File: config.mk
export PLATFORM = ihp-sg13g2
export DESIGN_NAME = riscade_core_p_flat
export DESIGN_NICKNAME = d
export VERILOG_FILES = /design/src/rtl/riscade_core_p_if.sv /design/src/rtl/riscade_core_p.sv /design/src/flat_wrapper.sv
export SDC_FILE = /design/constraint.sdc
export NUM_CORES = 1
export LEC_CHECK = 0
export ABC_AREA = 1
export BUFFER_PORTS_ARGS = -buffer_cell sg13g2_buf_2
export CAP_MARGIN = 20
export CORE_MARGIN = 22
export CORE_UTILIZATION = 50
export CTS_CLUSTER_DIAMETER = 50
export CTS_CLUSTER_SIZE = 4
export DETAILED_ROUTE_END_ITERATION = 7
export PLACE_DENSITY = 0.81
export SYNTH_ARGS = -nofsm -noshare
export SYNTH_HDL_FRONTEND = slang
export SYNTH_SLANG_ARGS = --single-unit
File: constraint.sdc
create_clock -name clk -period 2.95 [get_ports clk]
set_clock_uncertainty 0.15 [all_clocks]
set_input_delay 0.1475 -clock clk [delete_from_list [all_inputs] [get_ports clk]]
set_output_delay 0.1475 -clock clk [all_outputs]
set_load 0.01 [all_outputs]
File: src/rtl/riscade_core_p_if.sv
// rtl/riscade_core_p_if.sv - memory bus between the riscade core and its memory
// Strobes and ack are active low; the core is the master.
interface riscade_core_p_if #(
  parameter int DATA_W = 8,
  parameter int ADDR_W = 8
);
  logic [ADDR_W-1:0] mem_addr;
  logic [DATA_W-1:0] mem_wdata;
  logic [DATA_W-1:0] mem_rdata;
  logic              mem_re_;
  logic              mem_we_;
  logic              mem_ack_;

  modport master (
    output mem_addr, mem_wdata, mem_re_, mem_we_,
    input  mem_rdata, mem_ack_
  );

  modport slave (
    input  mem_addr, mem_wdata, mem_re_, mem_we_,
    output mem_rdata, mem_ack_
  );
endinterface

File: src/rtl/riscade_core_p.sv
// rtl/riscade_core_p.sv - parametrised single-issue riscade core
// One FSM sequences fetch, execute and memory access over a req/ack bus.
module riscade_core_p #(
  parameter int               DATA_W   = 8,
  parameter int               ADDR_W   = 8,
  parameter int               NGPR     = 6,
  parameter logic [ADDR_W-1:0] RESET_PC = '0
) (
  input  logic              clk,
  input  logic              rst_,
  riscade_core_p_if.master  mem,
  output logic              halted_,
  output logic [ADDR_W-1:0] dbg_pc
);

  typedef enum logic [2:0] {
    S_BOOT,
    S_FETCH,
    S_EXEC,
    S_MEM,
    S_HALT
  } state_e;

  state_e            state_q, state_d;
  logic [ADDR_W-1:0] pc_q, pc_d;
  logic [7:0]        inst_q, inst_d;
  logic [DATA_W-1:0] fl_q, fl_d;
  logic [DATA_W-1:0] gpr_q [NGPR];
  logic [DATA_W-1:0] gpr_d [NGPR];

  logic [DATA_W-1:0] rd_val;
  logic [DATA_W:0]   sum_w;
  logic [DATA_W-1:0] diff_w;
  logic              borrow_w;

  // Source operand for cpf: GPRs, flags, zero-extended pc; unmapped ids read zero.
  always_comb begin
    rd_val = '0;
    for (int i = 0; i < NGPR; i++) begin
      if (inst_q[3:0] == 4'(i)) rd_val = gpr_q[i];
    end
    if (inst_q[3:0] == 4'd14) rd_val = fl_q;
    if (inst_q[3:0] == 4'd15) rd_val[ADDR_W-1:0] = pc_q;
  end

  assign sum_w    = {1'b0, gpr_q[0]} + {1'b0, gpr_q[1]};
  assign diff_w   = gpr_q[0] - gpr_q[1];
  assign borrow_w = gpr_q[0] < gpr_q[1];

  always_comb begin
    state_d       = state_q;
    pc_d          = pc_q;
    inst_d        = inst_q;
    fl_d          = fl_q;
    gpr_d         = gpr_q;
    mem.mem_addr  = '0;
    mem.mem_wdata = '0;
    mem.mem_re_   = 1'b1;
    mem.mem_we_   = 1'b1;

    case (state_q)
      S_BOOT: state_d = S_FETCH;

      S_FETCH: begin
        mem.mem_re_  = 1'b0;
        mem.mem_addr = pc_q;
        if (!mem.mem_ack_) begin
          inst_d  = mem.mem_rdata[7:0];
          pc_d    = pc_q + ADDR_W'(1);
          state_d = S_EXEC;
        end
      end

      S_EXEC: begin
        state_d = S_FETCH;
        casez (inst_q)
          8'b0000_0000: ;
          8'b0001_????: gpr_d[0] = rd_val;
          8'b0010_????: begin
            for (int i = 0; i < NGPR; i++) begin
              if (inst_q[3:0] == 4'(i)) gpr_d[i] = gpr_q[0];
            end
            if (inst_q[3:0] == 4'd14) fl_d = gpr_q[0];
            // Conditional branch: overrides the increment already applied at fetch.
            if (inst_q[3:0] == 4'd15 && fl_q[0]) pc_d = gpr_q[0][ADDR_W-1:0];
          end
          8'h30, 8'h31: state_d = S_MEM;
          8'h32: gpr_d[0] = '0;
          8'h33: fl_d[0] = ~fl_q[0];
          8'h34: begin
            gpr_d[0] = sum_w[DATA_W-1:0];
            fl_d[1]  = sum_w[DATA_W];
          end
          8'h35: begin
            gpr_d[0] = diff_w;
            fl_d[1]  = borrow_w;
          end
          8'h3f: state_d = S_HALT;
          8'b01??_????: begin
            if (inst_q[4]) begin
              gpr_d[0][7:4] = inst_q[3:0];
            end else begin
              gpr_d[0]      = '0;
              gpr_d[0][3:0] = inst_q[3:0];
            end
          end
          8'b10??_0000: begin
            case (inst_q[5:4])
              2'b00:   fl_d[0] = (gpr_q[0] == '0);
              2'b01:   fl_d[0] = (gpr_q[0] != '0);
              2'b10:   fl_d[0] = gpr_q[0][DATA_W-1];
              default: fl_d[0] = gpr_q[0][0];
            endcase
          end
          default: fl_d[2] = 1'b1;
        endcase
      end

      S_MEM: begin
        mem.mem_addr = gpr_q[1][ADDR_W-1:0];
        if (inst_q[0]) begin
          mem.mem_we_   = 1'b0;
          mem.mem_wdata = gpr_q[0];
        end else begin
          mem.mem_re_ = 1'b0;
        end
        if (!mem.mem_ack_) begin
          if (!inst_q[0]) gpr_d[0] = mem.mem_rdata;
          state_d = S_FETCH;
        end
      end

      S_HALT: ;

      default: state_d = S_BOOT;
    endcase
  end

  always_ff @(posedge clk) begin
    if (!rst_) begin
      state_q <= S_BOOT;
      pc_q    <= RESET_PC;
      inst_q  <= '0;
      fl_q    <= '0;
      for (int i = 0; i < NGPR; i++) gpr_q[i] <= '0;
    end else begin
      state_q <= state_d;
      pc_q    <= pc_d;
      inst_q  <= inst_d;
      fl_q    <= fl_d;
      gpr_q   <= gpr_d;
    end
  end

  assign halted_ = (state_q != S_HALT);
  assign dbg_pc  = pc_q;

endmodule

File: src/flat_wrapper.sv
// flat-port wrapper written by rule: the top's interface ports become plain ports
module riscade_core_p_flat 
#(
  parameter int               DATA_W   = 8,
  parameter int               ADDR_W   = 8,
  parameter int               NGPR     = 6,
  parameter logic [ADDR_W-1:0] RESET_PC = '0
)
  (clk, rst_, halted_, dbg_pc, mem_mem_addr, mem_mem_wdata, mem_mem_re_, mem_mem_we_, mem_mem_rdata, mem_mem_ack_);
  riscade_core_p_if #(.DATA_W(DATA_W), .ADDR_W(ADDR_W)) mem_i ();
  input  logic clk;
  input  logic rst_;
  output logic halted_;
  output logic [ADDR_W-1:0] dbg_pc;
  output wire logic [$bits(mem_i.mem_addr)-1:0] mem_mem_addr;
  output wire logic [$bits(mem_i.mem_wdata)-1:0] mem_mem_wdata;
  output wire logic [$bits(mem_i.mem_re_)-1:0] mem_mem_re_;
  output wire logic [$bits(mem_i.mem_we_)-1:0] mem_mem_we_;
  input wire logic [$bits(mem_i.mem_rdata)-1:0] mem_mem_rdata;
  input wire logic [$bits(mem_i.mem_ack_)-1:0] mem_mem_ack_;
  assign mem_mem_addr = mem_i.mem_addr;
  assign mem_mem_wdata = mem_i.mem_wdata;
  assign mem_mem_re_ = mem_i.mem_re_;
  assign mem_mem_we_ = mem_i.mem_we_;
  assign mem_i.mem_rdata = mem_mem_rdata;
  assign mem_i.mem_ack_ = mem_mem_ack_;
  riscade_core_p #(.DATA_W(DATA_W), .ADDR_W(ADDR_W), .NGPR(NGPR), .RESET_PC(RESET_PC)) u_core (.clk(clk), .rst_(rst_), .mem(mem_i), .halted_(halted_), .dbg_pc(dbg_pc));
endmodule
==> flow_summary.ini, run 1 <==
[global_routing]
grt_usage_pct = 9.15
grt_first_pass_wirelength_um = 31900
grt_overflow = 0
antenna_found_initial = 0
grt_start_max_net_pins = 17
first_global_vias = 4854

[sta]
finalHoldViolCount = 0
hold_ws_ns = 0.144
max_freq_mhz = 462
drv_fanout = 1
fin_setup_tns_ns = 0
maxSlewHeadroom_pct = 79.7
rsz0062_at_grt = no
setup_viol = 0
layout_min_cycle_time_ns = 2.17
finalMaxSlewViolations = 0
period_share_pct = 73.4
worst_slew_pin_slew_ns = 0.509

[power]
ir_drop_mv = 2.25
p_leak_nw = 464
p_per_area_nw_per_um2 = 225

[run_status]
violations = max-fanout violations
status = finished with violations

[final_layout]
drive_gt1_share_pct = 12.7
area_growth_pct = 17.0
fillers = 958
multi_input_area_um2 = 4020
seq_area_um2 = 3670
antennaDiodeCount = 0
nets = 806

[place]
place.gp.congestion = 0.520
io_buffers = 37
dp_hpwl_um = 16300

[drt]
routed.top_layer = Metal5
avgRoutedWirePerCell_um = 25.9
wl_metal3_um = 8810
dr.pass1.iters = 5
drt-total-wl_um = 20700
wl_metal2_um = 9840
drtAntennaViolNets = 0
drc_errors = 0
first_iter_violations = 438
vias = 5086
avgViaCountPerCell = 6.37
wl_metal4_um = 1960

[logic_synthesis]
synth-seq-cells = 75
yosys.area_share.simple_pct = 22.1
synth_compound_area_share_pct = 23.8
ys_types = 32
synth_comb_area_leader = compound AO/OA/AOI/OAI gates
synth_xor_area_share_pct = 0.674
synth_common_cells = 91 x a21oi_1, 85 x inv_1, 80 x o21ai_1, 75 x dfrbpq_1, 73 x nand2_1
avgSynthCellArea_um2 = 13.4
synth_cells = 642
muxShareOfSynthArea_pct = 0
yosysSeqAreaShare_pct = 42.7
ys_warn_count = 1
yosysTopAreaCellShare_pct = 42.7
dominantRegCellSynth = dfrbpq_1
syn-cell-area_um2 = 8610
yosysMostFrequentCell = a21oi_1
synth_area_leaders = dfrbpq_1 43%, a21oi_1 9.6%, o21ai_1 8.4%
synth_top_area_cell = dfrbpq_1

[min_path]
hold_start = u_core.gpr_q[4]$_SDFFE_PN0P_
hp-class = reg -> reg
holdPathEnd = u_core.gpr_q[4]$_SDFFE_PN0P_
hold_path_depth = 2

[floorplan]
coreArea_um2 = 16800
start_util_pct = 51.2
fp.dieW_um = 175
die-area_um2 = 30700
io_pins = 38
die_h_um = 175
taps = 0
core.rowCount = 34

[setup_path]
critPathMaxFanout = 8
critPathCaptureType = primary output
required_ns = 2.65
path_class = reg -> out
r2r-start = u_core.state_q[1]$_SDFFE_PN0P_
regToRegEndpoint = u_core.gpr_q[42]$_SDFFE_PN0P_
rrSetupSlack_ns = 0.86
startpoint_type = flop
cp.arrival_ns = 1.87
r2r_cells = 12

[clock_network]
cts_tree = done
clk_latency_ns = 0.34
root_buffer = buf_4
cts_max_path_buffers = 2
numCtsBuffers = 17
htree_num_levels = 4
cts.clk_slew.worst_paths_ns = 0.04
cts_sinks = 75

[job]
max_cap_viol_count = 0
[critical path, cell delays in order, from the launching register on]
cell and delay [ns]:
dfrbpq_1 0.20, inv_1 0.07, nor2_1 0.11, nand2_1 0.27, inv_1 0.20, nand2_1 0.27
buf_1 0.17, nor2_1 0.11, buf_2 0.12
[per-layer routing]
metal | global-route usage, % | vias to the layer above
Metal4 | 0.592 | 12
Metal3 | 14.0 | 296
Metal2 | 23.1 | 2318
Metal1 | - | 2460
Metal5 | 0 | -
[sequential cells by signal, indices dropped and copies added, names as in the netlist]
register        cells
u_core.gpr_q       48
u_core.dbg_pc       8
u_core.fl_q         8
u_core.inst_q       8
u_core.state_q      3
[repair_timing]
action                                  CTS  global route
gates resized for setup                   0             0
hold endpoints to repair                 21             0
endpoints found under the setup margin    0             0
setup buffers                             0             0
hold buffers                             11             0
[how the worst max path moves through the flow]
stage / to / slack, ns / from
floorplan: u_core.gpr_q[41]$_SDFFE_PN0P_ / 1.46 / u_core.inst_q[4]$_SDFFE_PN0P_
global placement: u_core.gpr_q[42]$_SDFFE_PN0P_ / 0.91 / u_core.state_q[1]$_SDFFE_PN0P_
detailed placement: u_core.gpr_q[42]$_SDFFE_PN0P_ / 0.90 / u_core.state_q[1]$_SDFFE_PN0P_
CTS: mem_mem_wdata[0] / 0.84 / u_core.state_q[1]$_SDFFE_PN0P_
global route: mem_mem_wdata[0] / 0.63 / u_core.state_q[1]$_SDFFE_PN0P_
finish: mem_mem_wdata[0] / 0.78 / u_core.state_q[1]$_SDFFE_PN0P_
[cells by family (layout without fill, tap and decap cells)]
family / count (synthesis) / count (layout)
other cells: 1 / 75
xor+xnor: 4 / 4
compound gates: 212 / 212
flops: 75 / 75
buf+inv: 130 / 212
simple gates: 220 / 220
[report_power, final]
part           switching, mW  internal (mW)
registers             0.0136           1.39
clock network          0.285          0.414
logic                  0.110         0.0518
total                  0.408           1.86
[cells in the final DEF, fill, tap and decap left out, types with 4 or more instances in the layout]
cell / synthesis / routed
nor2_2: 8 / 8
nand2_2: 18 / 18
nand2b_1: 7 / 7
a22oi_1: 24 / 24
o21ai_1: 80 / 80
dfrbpq_1: 75 / 75
tiehi: 1 / 75
nand4_1: 8 / 8
buf_8: 3 / 16
inv_2: 6 / 6
inv_4: 7 / 7
nor3_2: 4 / 4
a21oi_1: 91 / 91
nor3_1: 9 / 9
inv_1: 85 / 90
nand3_1: 32 / 32
buf_1: 24 / 43
nand2_1: 73 / 73
dlygate4sd3_1: 0 / 11
buf_2: 3 / 37
nor2_1: 45 / 45
nor2b_1: 4 / 4
a221oi_1: 14 / 14
[layout make-up]
type	count	share of cell area, %
Multi-Input combinational cell	436	39.8
Sequential cell	75	36.4
Timing Repair Buffer	91	8.21
Inverter	99	5.96
Tie cell	75	5.40
Clock buffer	17	3.89
Clock inverter	5	0.270
[metrics by stage]
step           setup slack, ns  total power, mW  instances  util [%]  cell area (um2)
3_3_place_gp             0.909             1.57        765      56.3             9480
5_1_grt                  0.626             2.33        798      59.9            10100
2_1_floorplan             1.46             1.53        716         -             9150
3_5_place_dp             0.902             1.57        765      56.3             9480
6_report                 0.784             2.27        798      59.9            10100
4_1_cts                  0.844             2.27        798      59.9            10100
(Power assumes the default switching activity.)
==> run 2, diff against run 1 <==
PLACE_DENSITY = 0.84   (was 0.81)
clock period = 1.8 ns   (was 2.95 ns; I/O delays follow)
==> flow_summary.ini, run 2 (same netlist as run 1, synthesis figures left out) <==
[setup_path]
startpoint_type = flop
startpoint = u_core.gpr_q[33]$_SDFFE_PN0P_
required_ns = 1.87
critPathCaptureType = flop
path_class = reg -> reg
cp.arrival_ns = 1.80
r2r-start = u_core.gpr_q[33]$_SDFFE_PN0P_
critPathMaxFanout = 5

[drt]
drtAntennaViolNets = 0
avgRoutedWirePerCell_um = 26.0
drc_errors = 0
dr.pass1.iters = 5
vias = 5373
drt-total-wl_um = 21300
avgViaCountPerCell = 6.54
first_iter_violations = 447

[power]
p_total_mw = 3.72
comb_power_share_pct = 7.5
ir_drop_mv = 3.75
swShare_pct = 18.0
seq_power_share_pct = 62.0
power.switching_uw = 669
p_leak_nw = 463
p_per_area_nw_per_um2 = 361
internal_power_mw = 3.05
clkPwrFrac_pct = 30.5

[final_layout]
layout_commonest_cell = a21oi_1
fin_util_pct = 61.2
regMostFlops = u_core.gpr_q
stdcell_count = 821
antennaDiodeCount = 0
drive_gt1_share_pct = 14.0
area_growth_pct = 19.6
layout_common_cells = 91 x a21oi_1, 87 x inv_1, 80 x o21ai_1, 75 x dfrbpq_1, 75 x tiehi
nets = 829
largest_reg_flops = 48
final_area_um2 = 10300

[clock_network]
htree_num_levels = 4
cts_max_path_buffers = 2
clk_latency_ns = 0.34
cts.clk_slew.worst_paths_ns = 0.03
cts_sinks = 75
cts_tree = done
numCtsBuffers = 17
root_buffer = buf_4

[sta]
drv_fanout = 1
maxSlewHeadroom_pct = 89.3
layout_min_cycle_time_ns = 1.73
max_freq_mhz = 577
setup_viol = 0
worst_slew_pin_slew_ns = 0.269
finalMaxSlewViolations = 0
fin_setup_tns_ns = 0
finalHoldViolCount = 0
hold_ws_ns = 0.141
period_share_pct = 96.3
fin_ws_ns = 0.0671

[global_routing]
antenna_found_initial = 0
grt_start_max_net_pins = 17
grt_first_pass_wirelength_um = 32700
grt_overflow = 0
grt_usage_pct = 9.32
first_global_vias = 4899

[place]
io_buffers = 37
dp_hpwl_um = 16500
place.gp.congestion = 0.548
dpl-instance-area_um2 = 9550
pre_cts_slack_ns = 0.0886
placedCellCount = 772

[floorplan]
start_util_pct = 51.2
coreArea_um2 = 16800
core.rowCount = 34
io_pins = 38
fp.dieW_um = 175
die_h_um = 175
die-area_um2 = 30700
taps = 0

[run_status]
violations = max-fanout violations
status = finished with violations

[min_path]
hp-class = reg -> reg
hold_start = u_core.gpr_q[17]$_SDFFE_PN0P_

[job]
max_cap_viol_count = 0
[run 2: changes by cell type in the layout (fill, tap and decap cells not counted), sizes merged]
cell  before  now
buf       97  120
[run 2: what timing repair did]
action / in CTS / in global routing
setup buffers: 0 / 16
hold buffers: 11 / 0
setup endpoints to repair: 1 / 19
endpoints found under the hold margin: 30 / 0
gates resized for setup: 1 / 10
pin swaps: 0 / 11
[run 2: layout make-up]
cell class | count | area (um2)
fillers | 892 | 6540
multi-input cells | 436 | 4030
flip-flops and latches | 75 | 3670
repair buffers | 114 | 1020
inverters | 99 | 610
tie cells | 75 | 544
clock buffers | 17 | 392
clock inverters | 5 | 27.2
[run 2: critical path: stages (launching register included)]
cell,delay (ns)
dfrbpq_1,0.24
xnor2_1,0.17
nand2_2,0.09
nand3_1,0.10
nand3_1,0.17
nand2_1,0.08
nand2_2,0.07
nand2_1,0.06
nand2_2,0.07
nand3_1,0.06
nand3_1,0.08
a21oi_1,0.11
nor2_2,0.06
nor2b_2,0.06
nor2b_2,0.04
nor2b_2,0.04
[run 2: power groups by stage]
| stage | sequential (mW) | combinational [mW] | clock (mW) |
|---|---|---|---|
| after detailed placement | 2.33 | 0.243 | 0 |
| after global routing | 2.31 | 0.303 | 1.21 |
| after global placement | 2.33 | 0.237 | 0 |
| after CTS | 2.31 | 0.259 | 1.14 |
| final | 2.31 | 0.279 | 1.14 |
| after floorplan | 2.32 | 0.182 | 0 |
[run 2: worst paths after layout]
check | slack (ns) | to | cells after the start
worst min-delay path | 0.14 | u_core.gpr_q[17]$_SDFFE_PN0P_ | 2
worst max-delay path | 0.07 | u_core.gpr_q[47]$_SDFFE_PN0P_ | 15
worst min register to register | 0.14 | u_core.gpr_q[17]$_SDFFE_PN0P_ | 2
worst max register to register | 0.07 | u_core.gpr_q[47]$_SDFFE_PN0P_ | 15
[run 2: layer usage]
| layer | vias to the layer above | global-route usage, % | wire length, um |
|---|---|---|---|
| Metal5 | - | 0 | 68 |
| Metal4 | 13 | 0.563 | 2310 |
| Metal3 | 414 | 14.2 | 9010 |
| Metal2 | 2437 | 23.7 | 9950 |
| Metal1 | 2509 | - | - |
==> run 3, diff against run 2 <==
==> constraint.sdc (replaced) <==
create_clock -name clk -period 1.8 [get_ports clk]
set_clock_uncertainty 0.15 [all_clocks]
set_input_delay 0.27 -clock clk [delete_from_list [all_inputs] [get_ports clk]]
set_output_delay 0.27 -clock clk [all_outputs]
set_load 0.01 [all_outputs]
==> flow_summary.ini, run 3 (same netlist as run 1, synthesis figures left out) <==
[run_status]
status = finished with violations
violations = max-fanout violations

[final_layout]
regMostFlops = u_core.gpr_q
layout_common_cells = 91 x a21oi_1, 87 x inv_1, 80 x o21ai_1, 75 x tiehi, 73 x dfrbpq_1
layout_commonest_cell = a21oi_1
largest_reg_flops = 48
final_area_um2 = 10200
fillers = 924
drive_gt1_share_pct = 14.7
antennaDiodeCount = 0
area_growth_pct = 18.9
fin_util_pct = 60.8
nets = 822

[drt]
drc_errors = 0
first_iter_violations = 475
avgViaCountPerCell = 6.44
dr.pass1.iters = 5
avgRoutedWirePerCell_um = 26.3
drt-total-wl_um = 21400
vias = 5239
drtAntennaViolNets = 0

[floorplan]
io_pins = 38
fp.dieW_um = 175
core.rowCount = 34
coreArea_um2 = 16800
die_h_um = 175
taps = 0
die-area_um2 = 30700
start_util_pct = 51.2

[min_path]
hold_start = mem_mem_ack_
hp-class = in -> reg

[setup_path]
path_class = reg -> out
startpoint_type = flop
critPathCaptureType = primary output
cp.arrival_ns = 1.28
startpoint = u_core.state_q[1]$_SDFFE_PN0P_
required_ns = 1.38
r2r-start = u_core.gpr_q[32]$_SDFFE_PN0P_
critPathMaxFanout = 7

[sta]
finalHoldViolCount = 0
worst_slew_pin_slew_ns = 0.281
hold_ws_ns = 0.0328
max_freq_mhz = 589
maxSlewHeadroom_pct = 88.8
setup_viol = 0
period_share_pct = 94.4
drv_fanout = 1
finalMaxSlewViolations = 0
layout_min_cycle_time_ns = 1.70

[place]
io_buffers = 37
dp_hpwl_um = 17000
place.gp.congestion = 0.551
dpl-instance-area_um2 = 9560

[clock_network]
numCtsBuffers = 17
cts_sinks = 75
cts_tree = done
cts_max_path_buffers = 2
cts.clk_slew.worst_paths_ns = 0.03
root_buffer = buf_4
htree_num_levels = 4
clk_latency_ns = 0.34

[global_routing]
grt_start_max_net_pins = 17
first_global_vias = 4827
antenna_found_initial = 0
grt_first_pass_wirelength_um = 32300
grt_usage_pct = 9.33
grt_overflow = 0

[power]
p_per_area_nw_per_um2 = 363
p_leak_nw = 461
ir_drop_mv = 6.25

[job]
max_cap_viol_count = 0
## run 3: cell types whose count changed in the layout (fill, tap and decap cells not counted), moves of 2 or more
cell	delta
nand2_1	-3
buf_4	+3
buf_2	-3
dfrbpq_2	+2
nand2_2	+3
nor2_1	-2
buf_1	-4
dfrbpq_1	-2
dlygate4sd3_1	-2
nor2_2	+2
## run 3: power breakdown
group	switching [mW]	total [mW]	internal, mW
clock network	0.456	1.14	0.679
logic	0.191	0.278	0.0870
registers	0.0231	2.31	2.29
total	0.671	3.72	3.05
## run 3: path summary, 6_finish.rpt
check / end / depth (start not counted) / slack, ns
min reg2reg: u_core.gpr_q[31]$_SDFFE_PN0P_ / 2 / 0.14
min: u_core.state_q[0]$_SDFFE_PN0P_ / 3 / 0.03
max reg2reg: u_core.gpr_q[47]$_SDFFE_PN0P_ / 17 / 0.10
max: mem_mem_wdata[6] / 9 / 0.10
## run 3: routing by layer
layer   part of all wire, %  vias up  GRT usage [%]  routed length, um
Metal3                   41      353           13.5               8870
Metal5                 0.25        -              0                 54
Metal2                   48     2378           24.4              10200
Metal1                    -     2498              -                  -
Metal4                   11       10          0.859               2310
## run 3: per-stage QoR
step / TNS [ns] / std cells / setup WS [ns] / total power [mW]
CTS: 0 / 803 / 0.00361 / 3.71
finish: 0 / 814 / 0.101 / 3.72
floorplan: 0 / 716 / 0.312 / 2.50
detailed placement: 0 / 775 / 0.00402 / 2.58
global placement: 0 / 775 / 0.0774 / 2.57
global route: -0.00575 / 814 / -0.00506 / 3.83
## run 3: layout make-up
| class | count | area [um2] | share of cell area (%) |
|---|---|---|---|
| timing repair buffer | 107 | 954 | 9.31 |
| clock buffer | 17 | 392 | 3.83 |
| sequential | 75 | 3680 | 35.9 |
| multi-input combinational | 436 | 4040 | 39.4 |
| tie | 75 | 544 | 5.31 |
| clock inverter | 5 | 27.2 | 0.266 |
| inverter | 99 | 610 | 5.95 |
## run 3: worst max-delay path: stages, from the launching register on
cell and delay, ns:
dfrbpq_1 0.20, inv_1 0.08, nor2_2 0.10, nand2_2 0.06, inv_1 0.05, nand2_1 0.07
buf_4 0.10, buf_4 0.10, nor2_1 0.07, buf_2 0.10
## run 3: timing repair
item / in CTS / in global routing
endpoints found under the hold margin: 7 / 3
setup buffers: 0 / 8
gates resized for setup: 4 / 17
endpoints found under the setup margin: 13 / 22
hold buffers: 6 / 3
pin swaps: 1 / 7
